`config.mk`:
```
export PLATFORM = ihp-sg13g2
export DESIGN_NAME = ser_word_feeder_flat
export DESIGN_NICKNAME = d
export VERILOG_FILES = /design/src/rtl/ser_word_feeder_if.sv /design/src/rtl/ser_word_feeder.sv /design/src/flat_wrapper.sv
export SDC_FILE = /design/constraint.sdc
export NUM_CORES = 1
export LEC_CHECK = 0
export ABC_CLOCK_PERIOD_IN_PS = 1550
export BUFFER_PORTS_ARGS = -buffer_cell sg13g2_buf_4
export CORE_MARGIN = 20
export CORE_UTILIZATION = 60
export CTS_CLUSTER_DIAMETER = 40
export CTS_CLUSTER_SIZE = 5
export DETAILED_ROUTE_END_ITERATION = 10
export GPL_TIMING_DRIVEN = 0
export HOLD_SLACK_MARGIN = 0.05
export PLACE_DENSITY = 0.82
export SLEW_MARGIN = 20
export SYNTH_ARGS = -nofsm -noshare
export SYNTH_HDL_FRONTEND = slang
export SYNTH_SLANG_ARGS = --single-unit
```
`constraint.sdc`:
```
create_clock -name clk_i -period 1.55 [get_ports clk_i]
set_input_delay 0.0775 -clock clk_i [delete_from_list [all_inputs] [get_ports clk_i]]
set_output_delay 0.0775 -clock clk_i [all_outputs]
set_load 0.02 [all_outputs]
```
`src/rtl/ser_word_feeder_if.sv`:
```
//------------------------------------------------------------------------------
// ser_word_feeder_if
//   Producer-side word handshake into ser_word_feeder.
//
//   Signals:
//     word_i  [WORD_W] : parallel word from the producer
//     valid_i          : word_i is valid this cycle
//     ready_o          : feeder can accept a word this cycle
//
//   A word transfers on every rising edge where valid_i and ready_o are both
//   high.
//
//   Modports:
//     master : producer side (drives word_i/valid_i, observes ready_o)
//     slave  : ser_word_feeder side
//------------------------------------------------------------------------------
interface ser_word_feeder_if #(
    parameter int unsigned WORD_W = 32
);
    logic [WORD_W-1:0] word_i;
    logic              valid_i;
    logic              ready_o;

    modport master (
        output word_i,
        output valid_i,
        input  ready_o
    );

    modport slave (
        input  word_i,
        input  valid_i,
        output ready_o
    );
endinterface

```
`src/rtl/ser_word_feeder.sv`:
```
//------------------------------------------------------------------------------
// ser_word_feeder
//   Buffers parallel words from a producer in a small FIFO and presents them
//   to a serializer leaf as LANE_W-bit beats, LSB-first, one beat per cycle.
//   Consecutive words stream with no bubble; when the stream runs dry after a
//   word, the lanes return to IDLE_PAT and underflow_o pulses for one cycle.
//
//   Parameters:
//     WORD_W     : parallel word width (multiple of LANE_W)
//     LANE_W     : bits per beat presented to the serializer leaf
//     FIFO_DEPTH : word buffer depth, power of two, >= 2
//     IDLE_PAT   : lane value driven when no payload is available
//
//   Ports:
//     clk_i        : system clock, all state updates on the rising edge
//     rst_i        : synchronous active-high reset
//     prod_if      : word_i / valid_i / ready_o producer handshake (slave)
//     lanes_o      : registered beat, bit 0 serialized first
//     lane_valid_o : registered, lanes_o carries payload
//     underflow_o  : one-cycle pulse in the first idle cycle after a word
//
//   Optional feature (macro SER_FEEDER_TRAIN_EN):
//     When defined, the block leaves reset into a training state that drives
//     16 alternating 1010/0101 beats (lane_valid_o low) before payload.
//     Words are accepted and buffered during training. When undefined the
//     training state and its counter are not built and reset exits to idle.
//------------------------------------------------------------------------------
module ser_word_feeder #(
    parameter int unsigned       WORD_W     = 32,
    parameter int unsigned       LANE_W     = 4,
    parameter int unsigned       FIFO_DEPTH = 4,
    parameter logic [LANE_W-1:0] IDLE_PAT   = '0
) (
    input  logic              clk_i,
    input  logic              rst_i,
    ser_word_feeder_if.slave  prod_if,
    output logic [LANE_W-1:0] lanes_o,
    output logic              lane_valid_o,
    output logic              underflow_o
);

    //--------------------------------------------------------------------------
    // Derived sizes
    //--------------------------------------------------------------------------
    localparam int unsigned BEATS  = WORD_W / LANE_W;
    localparam int unsigned BEAT_W = (BEATS > 1) ? $clog2(BEATS) : 1;
    localparam int unsigned PTR_W  = $clog2(FIFO_DEPTH);
    localparam int unsigned CNT_W  = PTR_W + 1;

    localparam logic [BEAT_W-1:0] LAST_BEAT = BEAT_W'(BEATS - 1);
    localparam logic [CNT_W-1:0]  FULL_CNT  = CNT_W'(FIFO_DEPTH);

    //--------------------------------------------------------------------------
    // FSM state encodings
    //--------------------------------------------------------------------------
    localparam logic [1:0] ST_IDLE  = 2'd0;
    localparam logic [1:0] ST_SHIFT = 2'd1;
`ifdef SER_FEEDER_TRAIN_EN
    localparam logic [1:0] ST_TRAIN = 2'd2;
    localparam logic [1:0] ST_RESET_EXIT = ST_TRAIN;

    localparam logic [4:0] TRAIN_BEATS = 5'd16;
    // 1010... pattern truncated to the lane width; the other phase is its
    // complement.
    localparam logic [LANE_W-1:0] TRAIN_A = LANE_W'({(LANE_W + 1) / 2{2'b10}});
`else
    localparam logic [1:0] ST_RESET_EXIT = ST_IDLE;
`endif

    //--------------------------------------------------------------------------
    // State
    //--------------------------------------------------------------------------
    logic [1:0]        state_q,      state_d;
    logic [WORD_W-1:0] mem_q [FIFO_DEPTH];
    logic [PTR_W-1:0]  wr_ptr_q,     wr_ptr_d;
    logic [PTR_W-1:0]  rd_ptr_q,     rd_ptr_d;
    logic [CNT_W-1:0]  count_q,      count_d;
    logic [WORD_W-1:0] sreg_q,       sreg_d;
    logic [BEAT_W-1:0] beat_q,       beat_d;
    logic [LANE_W-1:0] lanes_q,      lanes_d;
    logic              lane_valid_q, lane_valid_d;
    logic              underflow_q,  underflow_d;
`ifdef SER_FEEDER_TRAIN_EN
    logic [4:0]        train_cnt_q,  train_cnt_d;
`endif

    logic              ready;
    logic              push;
    logic              load;
    logic              fifo_empty;
    logic [WORD_W-1:0] head_word;

    //--------------------------------------------------------------------------
    // FIFO status and producer handshake
    //--------------------------------------------------------------------------
    // count_q never exceeds FIFO_DEPTH, so "not full" is count < FIFO_DEPTH.
    // Ready depends only on the registered count: a pop in the same cycle
    // does not reopen a full FIFO.
    assign fifo_empty      = (count_q == '0);
    assign ready           = !rst_i && (count_q != FULL_CNT);
    assign prod_if.ready_o = ready;
    assign push            = prod_if.valid_i && ready;
    assign head_word       = mem_q[rd_ptr_q];

    //--------------------------------------------------------------------------
    // Sequencer next-state logic
    //--------------------------------------------------------------------------
    always_comb begin
        state_d      = state_q;
        sreg_d       = sreg_q;
        beat_d       = beat_q;
        lanes_d      = lanes_q;
        lane_valid_d = lane_valid_q;
        underflow_d  = 1'b0;
        load         = 1'b0;
`ifdef SER_FEEDER_TRAIN_EN
        train_cnt_d  = train_cnt_q;
`endif

        case (state_q)
`ifdef SER_FEEDER_TRAIN_EN
            ST_TRAIN: begin
                if (train_cnt_q != TRAIN_BEATS) begin
                    lanes_d      = train_cnt_q[0] ? ~TRAIN_A : TRAIN_A;
                    lane_valid_d = 1'b0;
                    train_cnt_d  = train_cnt_q + 5'd1;
                end else if (!fifo_empty) begin
                    load = 1'b1;
                end else begin
                    state_d      = ST_IDLE;
                    lanes_d      = IDLE_PAT;
                    lane_valid_d = 1'b0;
                end
            end
`endif
            ST_IDLE: begin
                lanes_d      = IDLE_PAT;
                lane_valid_d = 1'b0;
                if (!fifo_empty) begin
                    load = 1'b1;
                end
            end

            ST_SHIFT: begin
                if (beat_q != LAST_BEAT) begin
                    lanes_d      = sreg_q[LANE_W-1:0];
                    sreg_d       = sreg_q >> LANE_W;
                    beat_d       = beat_q + BEAT_W'(1);
                    lane_valid_d = 1'b1;
                end else if (!fifo_empty) begin
                    load = 1'b1;
                end else begin
                    state_d      = ST_IDLE;
                    lanes_d      = IDLE_PAT;
                    lane_valid_d = 1'b0;
                    underflow_d  = 1'b1;
                end
            end

            default: begin
                state_d      = ST_IDLE;
                lanes_d      = IDLE_PAT;
                lane_valid_d = 1'b0;
            end
        endcase

        // Loading a word registers its first beat directly, so the beat
        // appears the cycle after the pop and the last beat of one word is
        // followed immediately by the first beat of the next.
        if (load) begin
            state_d      = ST_SHIFT;
            lanes_d      = head_word[LANE_W-1:0];
            sreg_d       = head_word >> LANE_W;
            beat_d       = '0;
            lane_valid_d = 1'b1;
        end
    end

    //--------------------------------------------------------------------------
    // FIFO pointer / count next-state logic
    //--------------------------------------------------------------------------
    // Pointers are PTR_W bits wide, so they wrap modulo FIFO_DEPTH.
    always_comb begin
        wr_ptr_d = push ? (wr_ptr_q + PTR_W'(1)) : wr_ptr_q;
        rd_ptr_d = load ? (rd_ptr_q + PTR_W'(1)) : rd_ptr_q;
        case ({push, load})
            2'b10:   count_d = count_q + CNT_W'(1);
            2'b01:   count_d = count_q - CNT_W'(1);
            default: count_d = count_q;
        endcase
    end

    //--------------------------------------------------------------------------
    // Registers
    //--------------------------------------------------------------------------
    always_ff @(posedge clk_i) begin
        if (rst_i) begin
            state_q      <= ST_RESET_EXIT;
            wr_ptr_q     <= '0;
            rd_ptr_q     <= '0;
            count_q      <= '0;
            sreg_q       <= '0;
            beat_q       <= '0;
            lanes_q      <= IDLE_PAT;
            lane_valid_q <= 1'b0;
            underflow_q  <= 1'b0;
        end else begin
            state_q      <= state_d;
            wr_ptr_q     <= wr_ptr_d;
            rd_ptr_q     <= rd_ptr_d;
            count_q      <= count_d;
            sreg_q       <= sreg_d;
            beat_q       <= beat_d;
            lanes_q      <= lanes_d;
            lane_valid_q <= lane_valid_d;
            underflow_q  <= underflow_d;
        end
    end

`ifdef SER_FEEDER_TRAIN_EN
    always_ff @(posedge clk_i) begin
        if (rst_i) begin
            train_cnt_q <= '0;
        end else begin
            train_cnt_q <= train_cnt_d;
        end
    end
`endif

    // Storage needs no reset: clearing the pointers and count empties it.
    always_ff @(posedge clk_i) begin
        if (push) begin
            mem_q[wr_ptr_q] <= prod_if.word_i;
        end
    end

    //--------------------------------------------------------------------------
    // Outputs
    //--------------------------------------------------------------------------
    assign lanes_o      = lanes_q;
    assign lane_valid_o = lane_valid_q;
    assign underflow_o  = underflow_q;

endmodule

```
`src/flat_wrapper.sv`:
```
// flat-port wrapper written by rule: the top's interface ports become plain ports
module ser_word_feeder_flat 
#(
    parameter int unsigned       WORD_W     = 32,
    parameter int unsigned       LANE_W     = 4,
    parameter int unsigned       FIFO_DEPTH = 4,
    parameter logic [LANE_W-1:0] IDLE_PAT   = '0
)
  (clk_i, rst_i, lanes_o, lane_valid_o, underflow_o, prod_if_word_i, prod_if_valid_i, prod_if_ready_o);
  ser_word_feeder_if #(.WORD_W(WORD_W)) prod_if_i ();
  input  logic clk_i;
  input  logic rst_i;
  output logic [LANE_W-1:0] lanes_o;
  output logic lane_valid_o;
  output logic underflow_o;
  input wire logic [$bits(prod_if_i.word_i)-1:0] prod_if_word_i;
  input wire logic [$bits(prod_if_i.valid_i)-1:0] prod_if_valid_i;
  output wire logic [$bits(prod_if_i.ready_o)-1:0] prod_if_ready_o;
  assign prod_if_i.word_i = prod_if_word_i;
  assign prod_if_i.valid_i = prod_if_valid_i;
  assign prod_if_ready_o = prod_if_i.ready_o;
  ser_word_feeder #(.WORD_W(WORD_W), .LANE_W(LANE_W), .FIFO_DEPTH(FIFO_DEPTH), .IDLE_PAT(IDLE_PAT)) u_core (.clk_i(clk_i), .rst_i(rst_i), .prod_if(prod_if_i), .lanes_o(lanes_o), .lane_valid_o(lane_valid_o), .underflow_o(underflow_o));
endmodule
```
==> results.yml, run 1 <==
critical_path:
  crit_path_max_incr_delay_ns: 0.21
  path_buf_inv: 6
  crit_chain: "buf_16 -> buf_2 -> o21ai_1 -> buf_1 -> nor4_2 -> buf_8 -> buf_8 -> buf_4 -> mux2_1"
  crit_type: "reg2reg"
  path_common_cell: "buf_8"
  cp_slowest_cell: "dfrbpq_1"
  cp.arrival_ns: 1.72
  critPathTopFamily: "buffers and inverters"
  endpoint_kind: "register"
  rrSetupSlack_ns: 0.09
  worstPathRequired_ns: 1.80
  cp-start-kind: "register"
  crit_fanout: 8
logic_synthesis:
  synth_ff_type: "dfrbpq_1"
  synth_area_mm2: 0.0145
  ys_warn_count: 1
  ys_seq_elements: 175
  synth_cell_types: 33
  yosysSeqAreaShare_pct: 59.2
  syn_area_per_cell_um2: 25.4
  synth_cells: 569
cells_and_area:
  antenna_cells: 0
  final_cells: 927
  area_growth_pct: 30.7
  final_cell_mix: "dfrbpq_1, tiehi, mux2_1"
  fillCellCount: 776
  nets: 949
  drive_gt1_share_pct: 15.7
drt:
  wl_per_cell_um: 27.7
  initialDrtViolationCount: 215
  vias: 5377
  dr.pass1.iters: 4
  postRouteAntennaNets: 0
  routed_wl_um: 25700
  viasPerCell: 5.80
  route.detailed.drc: 0
power:
  p_int_uw: 11800
  p_sw_share_pct: 17.5
  p_total_uw: 14300
  p_leak_uw: 0.460
  irDropWorstVdd_uv: 18700
  switchingPower_uw: 2500
  clkPwrFrac_pct: 31.8
  comb_power_share_pct: 12.4
  power.density_mw_per_mm2: 755
  power_frac_seq_pct: 55.8
floorplanning:
  die_area_mm2: 0.0382
  ios: 42
  fp.dieW_um: 195
  nWellTaps: 0
  rows: 40
  die_h_um: 195
  core-area_mm2: 0.0234
  initial_utilization_pct: 61.7
sta:
  clock_skew_ns: 0.00500
  hold_violations: 0
  relSlewSlack_pct: 85.5
  slew_violations: 0
  tightestPinTransition_ns: 0.365
  drv_fanout: 1
  max_freq_ghz: 0.683
  period_minus_slack_ns: 1.46
  final.period_utilization_pct: 94.5
  setup_viol_count_final: 0
place:
  dp.cells: 820
  numPortBuffers: 40
  hpwl_um: 18200
  gp_congestion: 0.510
clock_tree:
  cts_inserted_buffers: 49
  cts_root_buf: "buf_8"
  clkTransAtPathRegs_ns: 0.03
  clockBufferDepth: 3
  h-tree-depth: 5
  clock_sinks: 175
  clk_latency_ns: 0.37
  cts_tree: "built"
global_route:
  grt_start_max_net_pins: 17
  track_usage_pct: 9.15
  grt_pass1_vias: 5791
  grt_overflow: 0
  grt_pass1_wl_um: 40500
  antenna_found_initial: 0
run_status:
  status: "finished with violations"
  violations: "fanout limit"
min_path:
  hp-class: "in2reg"
flow_run:
  drv_cap: 0
[Yosys cell counts, types with 2 or more instances]
master	instances	area share (%)
nor4_2	3	0.45
mux2_2	6	0.83
buf_8	9	1.5
and3_1	3	0.26
a22oi_1	5	0.37
nand3_1	3	0.19
nand2b_1	2	0.13
o21ai_1	29	1.8
and4_1	2	0.20
inv_1	6	0.23
and2_1	3	0.19
mux4_1	32	8.4
a21o_1	2	0.18
buf_1	25	1.3
mux2_1	123	15
nor2b_1	30	1.9
buf_2	8	0.50
dfrbpq_1	175	59
xnor2_1	2	0.20
nand2_1	6	0.30
buf_4	2	0.20
buf_16	2	0.63
a21oi_1	63	3.9
nor4_1	2	0.15
nor2_1	18	0.90
[metal layers]
metal	up-vias	wire length [um]	GRT usage (%)
Metal1	2791	-	-
Metal2	2466	14300	23.9
Metal4	0	757	0.348
Metal5	-	0	0
Metal3	120	10600	13.5
[sequential cells by signal, summed over array words and instances (netlist names), named ones only]
| signal | flops |
|---|---|
| u_core.mem_q | 128 |
| u_core.sreg_q | 28 |
| u_core.lanes_o | 4 |
| u_core.beat_q | 3 |
| u_core.count_q | 3 |
| u_core.rd_ptr_q | 2 |
| u_core.wr_ptr_q | 2 |
| u_core.lane_valid_o | 1 |
| u_core.state_q | 1 |
| u_core.underflow_o | 1 |
[repair_timing]
item	in CTS	in global routing
endpoints found under the hold margin	132	0
setup buffers	8	2
gates resized for setup	17	14
hold buffers	33	0
setup endpoints to repair	131	107
pin swaps	4	1
[worst register-to-register path, delay by kind of cell (launching register included)]
kind | cells | stage delay (ns)
buffers and inverters | 6 | 0.66
AO/OA/AOI/OAI | 1 | 0.12
flip-flops | 1 | 0.21
AND/OR/NAND/NOR | 1 | 0.18
multiplexers | 1 | 0.19
[cells by family after synthesis]
logic type	share of synthesized area, %
other	0.0501
AOI/OAI and AO/OA	6.42
and+or+nand+nor	5.16
xor gates and xnor gates	0.201
muxes	24.7
DFF	59.2
buffers and inverters	4.27
[final timing paths]
check	depth (start not counted)	startpoint	to
worst max-delay path	9	u_core.count_q[1]$_SDFFE_PP0P_	u_core.mem_q[2][22]$_DFFE_PP_
worst min register to register	1	u_core.mem_q[3][18]$_DFFE_PP_	u_core.mem_q[3][18]$_DFFE_PP_
worst min-delay path	5	rst_i	u_core.count_q[0]$_SDFFE_PP0P_
worst max register to register	9	u_core.count_q[1]$_SDFFE_PP0P_	u_core.mem_q[2][22]$_DFFE_PP_
[area by class of cell]
class	count	area (um2)	share of cell area, %
Inverter	6	32.7	0.173
Clock inverter	15	81.6	0.431
Buffer	46	588	3.11
Multi-Input combinational cell	341	5280	27.9
Timing Repair Buffer	120	1600	8.44
Tie cell	175	1270	6.71
Sequential cell	175	8570	45.3
Clock buffer	49	1500	7.95
[stage by stage]
stage / util (%) / area, um2 / setup slack [ns] / hold WS, ns / TNS, ns
2_1_floorplan: - / 15700 / 0.362 / 0.207 / 0
3_3_place_gp: 69.6 / 16300 / 0.0442 / 0.282 / 0
3_5_place_dp: 70.8 / 16600 / -0.451 / 0.284 / -30.01
4_1_cts: 80.4 / 18800 / 0.00224 / 0.100 / 0
5_1_grt: 80.7 / 18900 / -0.0000503 / 0.127 / -0.0000503
6_report: 80.7 / 18900 / 0.0860 / 0.124 / 0
[power groups by stage]
| stage | sequential [uW] | combinational [uW] | clock, uW |
|---|---|---|---|
| 2_1_floorplan | 7850 | 1310 | 0 |
| 3_3_place_gp | 7940 | 1570 | 0 |
| 3_5_place_dp | 8010 | 1660 | 0 |
| 4_1_cts | 7960 | 1750 | 4580 |
| 5_1_grt | 8050 | 1910 | 4790 |
| 6_report | 7970 | 1770 | 4550 |
No activity file was read; power rests on OpenSTA's default activity.
==> run 2, diff against run 1 <==
Settings changed: CORE_UTILIZATION 60 to 59, PLACE_DENSITY 0.82 to 0.81.
==> results.yml, run 2 (synthesized netlist as in run 1, its figures left out) <==
cells_and_area:
  multi_input_area_mm2: 0.00528
  regMostFlops: "u_core.mem_q"
  drive_gt1_share_pct: 16.0
  largest_reg_flops: 128
  fillCellCount: 824
  final_cell_mix: "dfrbpq_1, tiehi, mux2_1"
  utilization_pct: 80.2
  finalInstanceArea_mm2: 0.0189
  antenna_cells: 0
  ff_latch_area_mm2: 0.00857
  area_growth_pct: 30.7
  nets: 948
min_path:
  hp-class: "in2reg"
clock_tree:
  clockBufferDepth: 3
  h-tree-depth: 5
  cts_inserted_buffers: 49
  cts_root_buf: "buf_8"
  clock_sinks: 175
  clkTransAtPathRegs_ns: 0.03
  cts_tree: "built"
  clk_latency_ns: 0.37
place:
  dpl-instance-area_mm2: 0.0166
  gp_congestion: 0.487
  numPortBuffers: 40
  hpwl_um: 18300
sta:
  setup_viol_count_final: 0
  max_freq_ghz: 0.693
  tns_ns: 0
  holdWs_ns: 0.109
  period_minus_slack_ns: 1.44
  tightestPinTransition_ns: 0.393
  slew_violations: 0
  relSlewSlack_pct: 84.3
  drv_fanout: 1
  rsz0062_at_grt: "no"
  clock_skew_ns: 0.00605
  hold_violations: 0
  final.period_utilization_pct: 93.1
critical_path:
  crit_type: "reg2reg"
  cp-start-kind: "register"
  crit_fanout: 8
  rrSetupSlack_ns: 0.11
  endpoint_kind: "register"
  worstPathRequired_ns: 1.80
  cp.arrival_ns: 1.69
global_route:
  busiest_layer: "Metal2"
  grtUsagemetal2_pct: 22.9
  grt_overflow: 0
  antenna_found_initial: 0
  use_metal3_pct: 13.7
  track_usage_pct: 8.92
  grt_start_max_net_pins: 17
  use_metal4_pct: 0.114
  grt_pass1_vias: 5753
  grt_pass1_wl_um: 40100
drt:
  viasPerCell: 5.74
  wl_per_cell_um: 27.3
  wl_metal3_um: 10700
  postRouteAntennaNets: 0
  vias: 5315
  dr.pass1.iters: 4
  wl_metal2_um: 13900
  routed_wl_um: 25300
  route.detailed.drc: 0
  initialDrtViolationCount: 234
  metal4_length_um: 672
floorplanning:
  fp.dieW_um: 197
  nWellTaps: 0
  ios: 42
  die_area_mm2: 0.0387
  core-area_mm2: 0.0236
  initial_utilization_pct: 61.4
  rows: 40
  die_h_um: 197
power:
  irDropWorstVdd_uv: 6510
  p_leak_uw: 0.459
  power.density_mw_per_mm2: 756
flow_run:
  drv_cap: 0
run_status:
  violations: "fanout limit"
  status: "finished with violations"
[run 2: changes by cell type in the layout (fill, tap and decap cells not counted), sizes merged]
cell,before,now
buf,182,181
[run 2: power breakdown]
part,internal (uW),switching (uW),total (uW)
sequential,7570,381,7950
clock,3090,1500,4590
combinational,1130,637,1770
[run 2: final timing paths]
path | start | endpoint | cells after the start
max | u_core.count_q[1]$_SDFFE_PP0P_ | u_core.mem_q[2][11]$_DFFE_PP_ | 9
min | rst_i | u_core.count_q[0]$_SDFFE_PP0P_ | 5
max reg2reg | u_core.count_q[1]$_SDFFE_PP0P_ | u_core.mem_q[2][11]$_DFFE_PP_ | 9
min reg2reg | u_core.sreg_q[24]$_SDFFE_PP0P_ | u_core.sreg_q[24]$_SDFFE_PP0P_ | 2
[run 2: stage by stage]
| stage | worst slack (ns) | cells | total power [uW] |
|---|---|---|---|
| final | 0.107 | 926 | 14300 |
| after global routing | 0.00818 | 926 | 14700 |
| after CTS | 0.0210 | 923 | 14300 |
| after detailed placement | -0.427 | 820 | 9660 |
| after global placement | 0.0525 | 783 | 9520 |
| after floorplan | 0.362 | 743 | 9160 |
[run 2: per-layer routing]
layer / share of wire, % / vias to the layer above
Metal5: 0 / -
Metal2: 55 / 2460
Metal1: - / 2767
Metal3: 42 / 88
Metal4: 2.7 / 0
[run 2: what timing repair did]
action | CTS | global route
hold buffers | 33 | 0
setup buffers | 6 | 3
endpoints found under the setup margin | 129 | 101
gates resized for setup | 17 | 14
pin swaps | 4 | 0
endpoints found under the hold margin | 132 | 0
[run 2: layout make-up]
class,count,area share (%)
sequential,175,45.3
multi-input combinational,341,27.9
timing repair buffer,119,8.42
clock buffer,49,7.95
tie,175,6.71
buffer,46,3.11
clock inverter,15,0.432
inverter,6,0.173
[run 2: worst max-delay path, stage by stage, from the launching register on]
cell	delay [ns]
dfrbpq_1	0.21
buf_16	0.09
buf_2	0.11
o21ai_1	0.08
buf_4	0.10
nor4_2	0.16
buf_8	0.12
buf_8	0.08
buf_2	0.16
mux2_1	0.20
==> run 3, diff against run 2 <==
Settings changed: PLACE_DENSITY 0.81 to unset, PLACE_DENSITY_LB_ADDON set to 0.2.
==> results.yml, run 3 (synthesized netlist as in run 1, its figures left out) <==
global_route:
  grt_start_max_net_pins: 17
  grt_pass1_vias: 5819
  track_usage_pct: 9.11
  busiest_layer: "Metal2"
  use_metal3_pct: 13.6
  grt_overflow: 0
  grtUsagemetal2_pct: 23.9
  grt_pass1_wl_um: 40500
  use_metal4_pct: 0.103
  antenna_found_initial: 0
critical_path:
  crit_chain: "buf_16 -> buf_2 -> o21ai_1 -> buf_4 -> nor4_2 -> buf_4 -> buf_4 -> buf_2 -> mux2_1"
  rr_worst_depth: 9
  r2r_start: "u_core.count_q[1]$_SDFFE_PP0P_"
  cp-start-kind: "register"
  regToRegEndpoint: "u_core.mem_q[1][7]$_DFFE_PP_"
  crit_type: "reg2reg"
  worstPathRequired_ns: 1.80
  critical_path.startpoint: "u_core.count_q[1]$_SDFFE_PP0P_"
  rrSetupSlack_ns: 0.08
  path_common_cell: "buf_4"
  cp.arrival_ns: 1.71
  crit_fanout: 8
  crit_path_max_incr_delay_ns: 0.21
  endpoint_kind: "register"
  cp_slowest_cell: "dfrbpq_1"
floorplanning:
  fp.dieW_um: 197
  die_h_um: 197
  nWellTaps: 0
  die_area_mm2: 0.0387
  initial_utilization_pct: 61.4
  ios: 42
  core-area_mm2: 0.0236
  rows: 40
drt:
  routed_wl_um: 26000
  vias: 5370
  dr.pass1.iters: 4
  wl_per_cell_um: 28.0
  viasPerCell: 5.79
  initialDrtViolationCount: 291
  route.detailed.drc: 0
  postRouteAntennaNets: 0
sta:
  period_minus_slack_ns: 1.47
  drv_fanout: 1
  relSlewSlack_pct: 86.7
  clock_skew_ns: 0.00845
  rsz0062_at_grt: "no"
  tns_ns: 0
  max_freq_ghz: 0.682
  final.period_utilization_pct: 94.5
  hold_violations: 0
  slew_violations: 0
  tightestPinTransition_ns: 0.334
  setup_viol_count_final: 0
  layout_setup_ws_ns: 0.0846
clock_tree:
  clockBufferDepth: 3
  clk_latency_ns: 0.37
  cts_inserted_buffers: 49
  clkTransAtPathRegs_ns: 0.03
  cts_root_buf: "buf_8"
  h-tree-depth: 5
  clock_sinks: 175
  cts_tree: "built"
cells_and_area:
  largest_reg_flops: 128
  drive_gt1_share_pct: 16.1
  regMostFlops: "u_core.mem_q"
  antenna_cells: 0
  final_cells: 927
  final_cell_mix: "dfrbpq_1, tiehi, mux2_1"
  fillCellCount: 810
  nets: 949
  area_growth_pct: 30.6
power:
  p_leak_uw: 0.463
  irDropWorstVdd_uv: 6280
  power.density_mw_per_mm2: 756
place:
  hpwl_um: 18500
  dp.cells: 820
  numPortBuffers: 40
  gp_congestion: 0.483
  place_worst_setup_slack_ns: -0.359
min_path:
  hp-class: "in2reg"
  hold_start: "rst_i"
  hold_end: "u_core.count_q[0]$_SDFFE_PP0P_"
  hold_depth: 5
run_status:
  status: "finished with violations"
  violations: "fanout limit"
flow_run:
  drv_cap: 0
[run 3: worst max-delay path, delay by kind of cell (launching register included)]
kind | cells | cell delay (ns)
muxes | 1 | 0.19
buffers and inverters | 6 | 0.73
DFF | 1 | 0.21
AOI/OAI and AO/OA | 1 | 0.07
and+or+nand+nor | 1 | 0.13
[run 3: routing by layer]
metal   routed length (um)  up-vias
Metal2               14500     2500
Metal5                   5        -
Metal4                 588        2
Metal1                   -     2770
Metal3               10900       98
[run 3: area by class of cell]
cell class / count / area (um2) / share of cell area (%)
clock buffers: 49 / 1500 / 7.95
inverters: 6 / 32.7 / 0.173
tie cells: 175 / 1270 / 6.72
clock inverters: 15 / 81.6 / 0.432
flip-flops and latches: 175 / 8570 / 45.3
plain buffers: 46 / 593 / 3.14
repair buffers: 120 / 1570 / 8.29
multi-input cells: 341 / 5290 / 28.0
[run 3: worst max-delay path by stage]
stage,end,slack (ns)
after floorplan,u_core.mem_q[3][10]$_DFFE_PP_,0.36
after detailed placement,u_core.mem_q[0][23]$_DFFE_PP_,-0.36
after CTS,u_core.sreg_q[22]$_SDFFE_PP0P_,0.02
after global routing,u_core.sreg_q[22]$_SDFFE_PP0P_,0.0005
final,u_core.mem_q[1][7]$_DFFE_PP_,0.08
after global placement,u_core.mem_q[0][10]$_DFFE_PP_,0.09
[run 3: stage by stage]
step | total power [uW] | util (%) | area [um2] | hold slack, ns
after CTS | 14300 | 80.0 | 18900 | 0.0851
after global routing | 14700 | 80.2 | 18900 | 0.136
final | 14300 | 80.2 | 18900 | 0.127
after detailed placement | 9670 | 70.3 | 16600 | 0.285
after floorplan | 9160 | - | 15700 | 0.207
after global placement | 9520 | 69.2 | 16300 | 0.283
[run 3: report_power, final]
| group | internal [uW] | switching, uW | total [uW] |
|---|---|---|---|
| clock | 3090 | 1470 | 4560 |
| combinational | 1120 | 657 | 1780 |
| sequential | 7570 | 383 | 7950 |
| total | 11800 | 2510 | 14300 |
[run 3: what timing repair did]
item	in CTS	in global routing
resized for setup	17	10
hold endpoints to repair	132	0
hold buffers	33	0
setup buffers	9	1
pin swaps	4	0
setup endpoints to repair	122	88
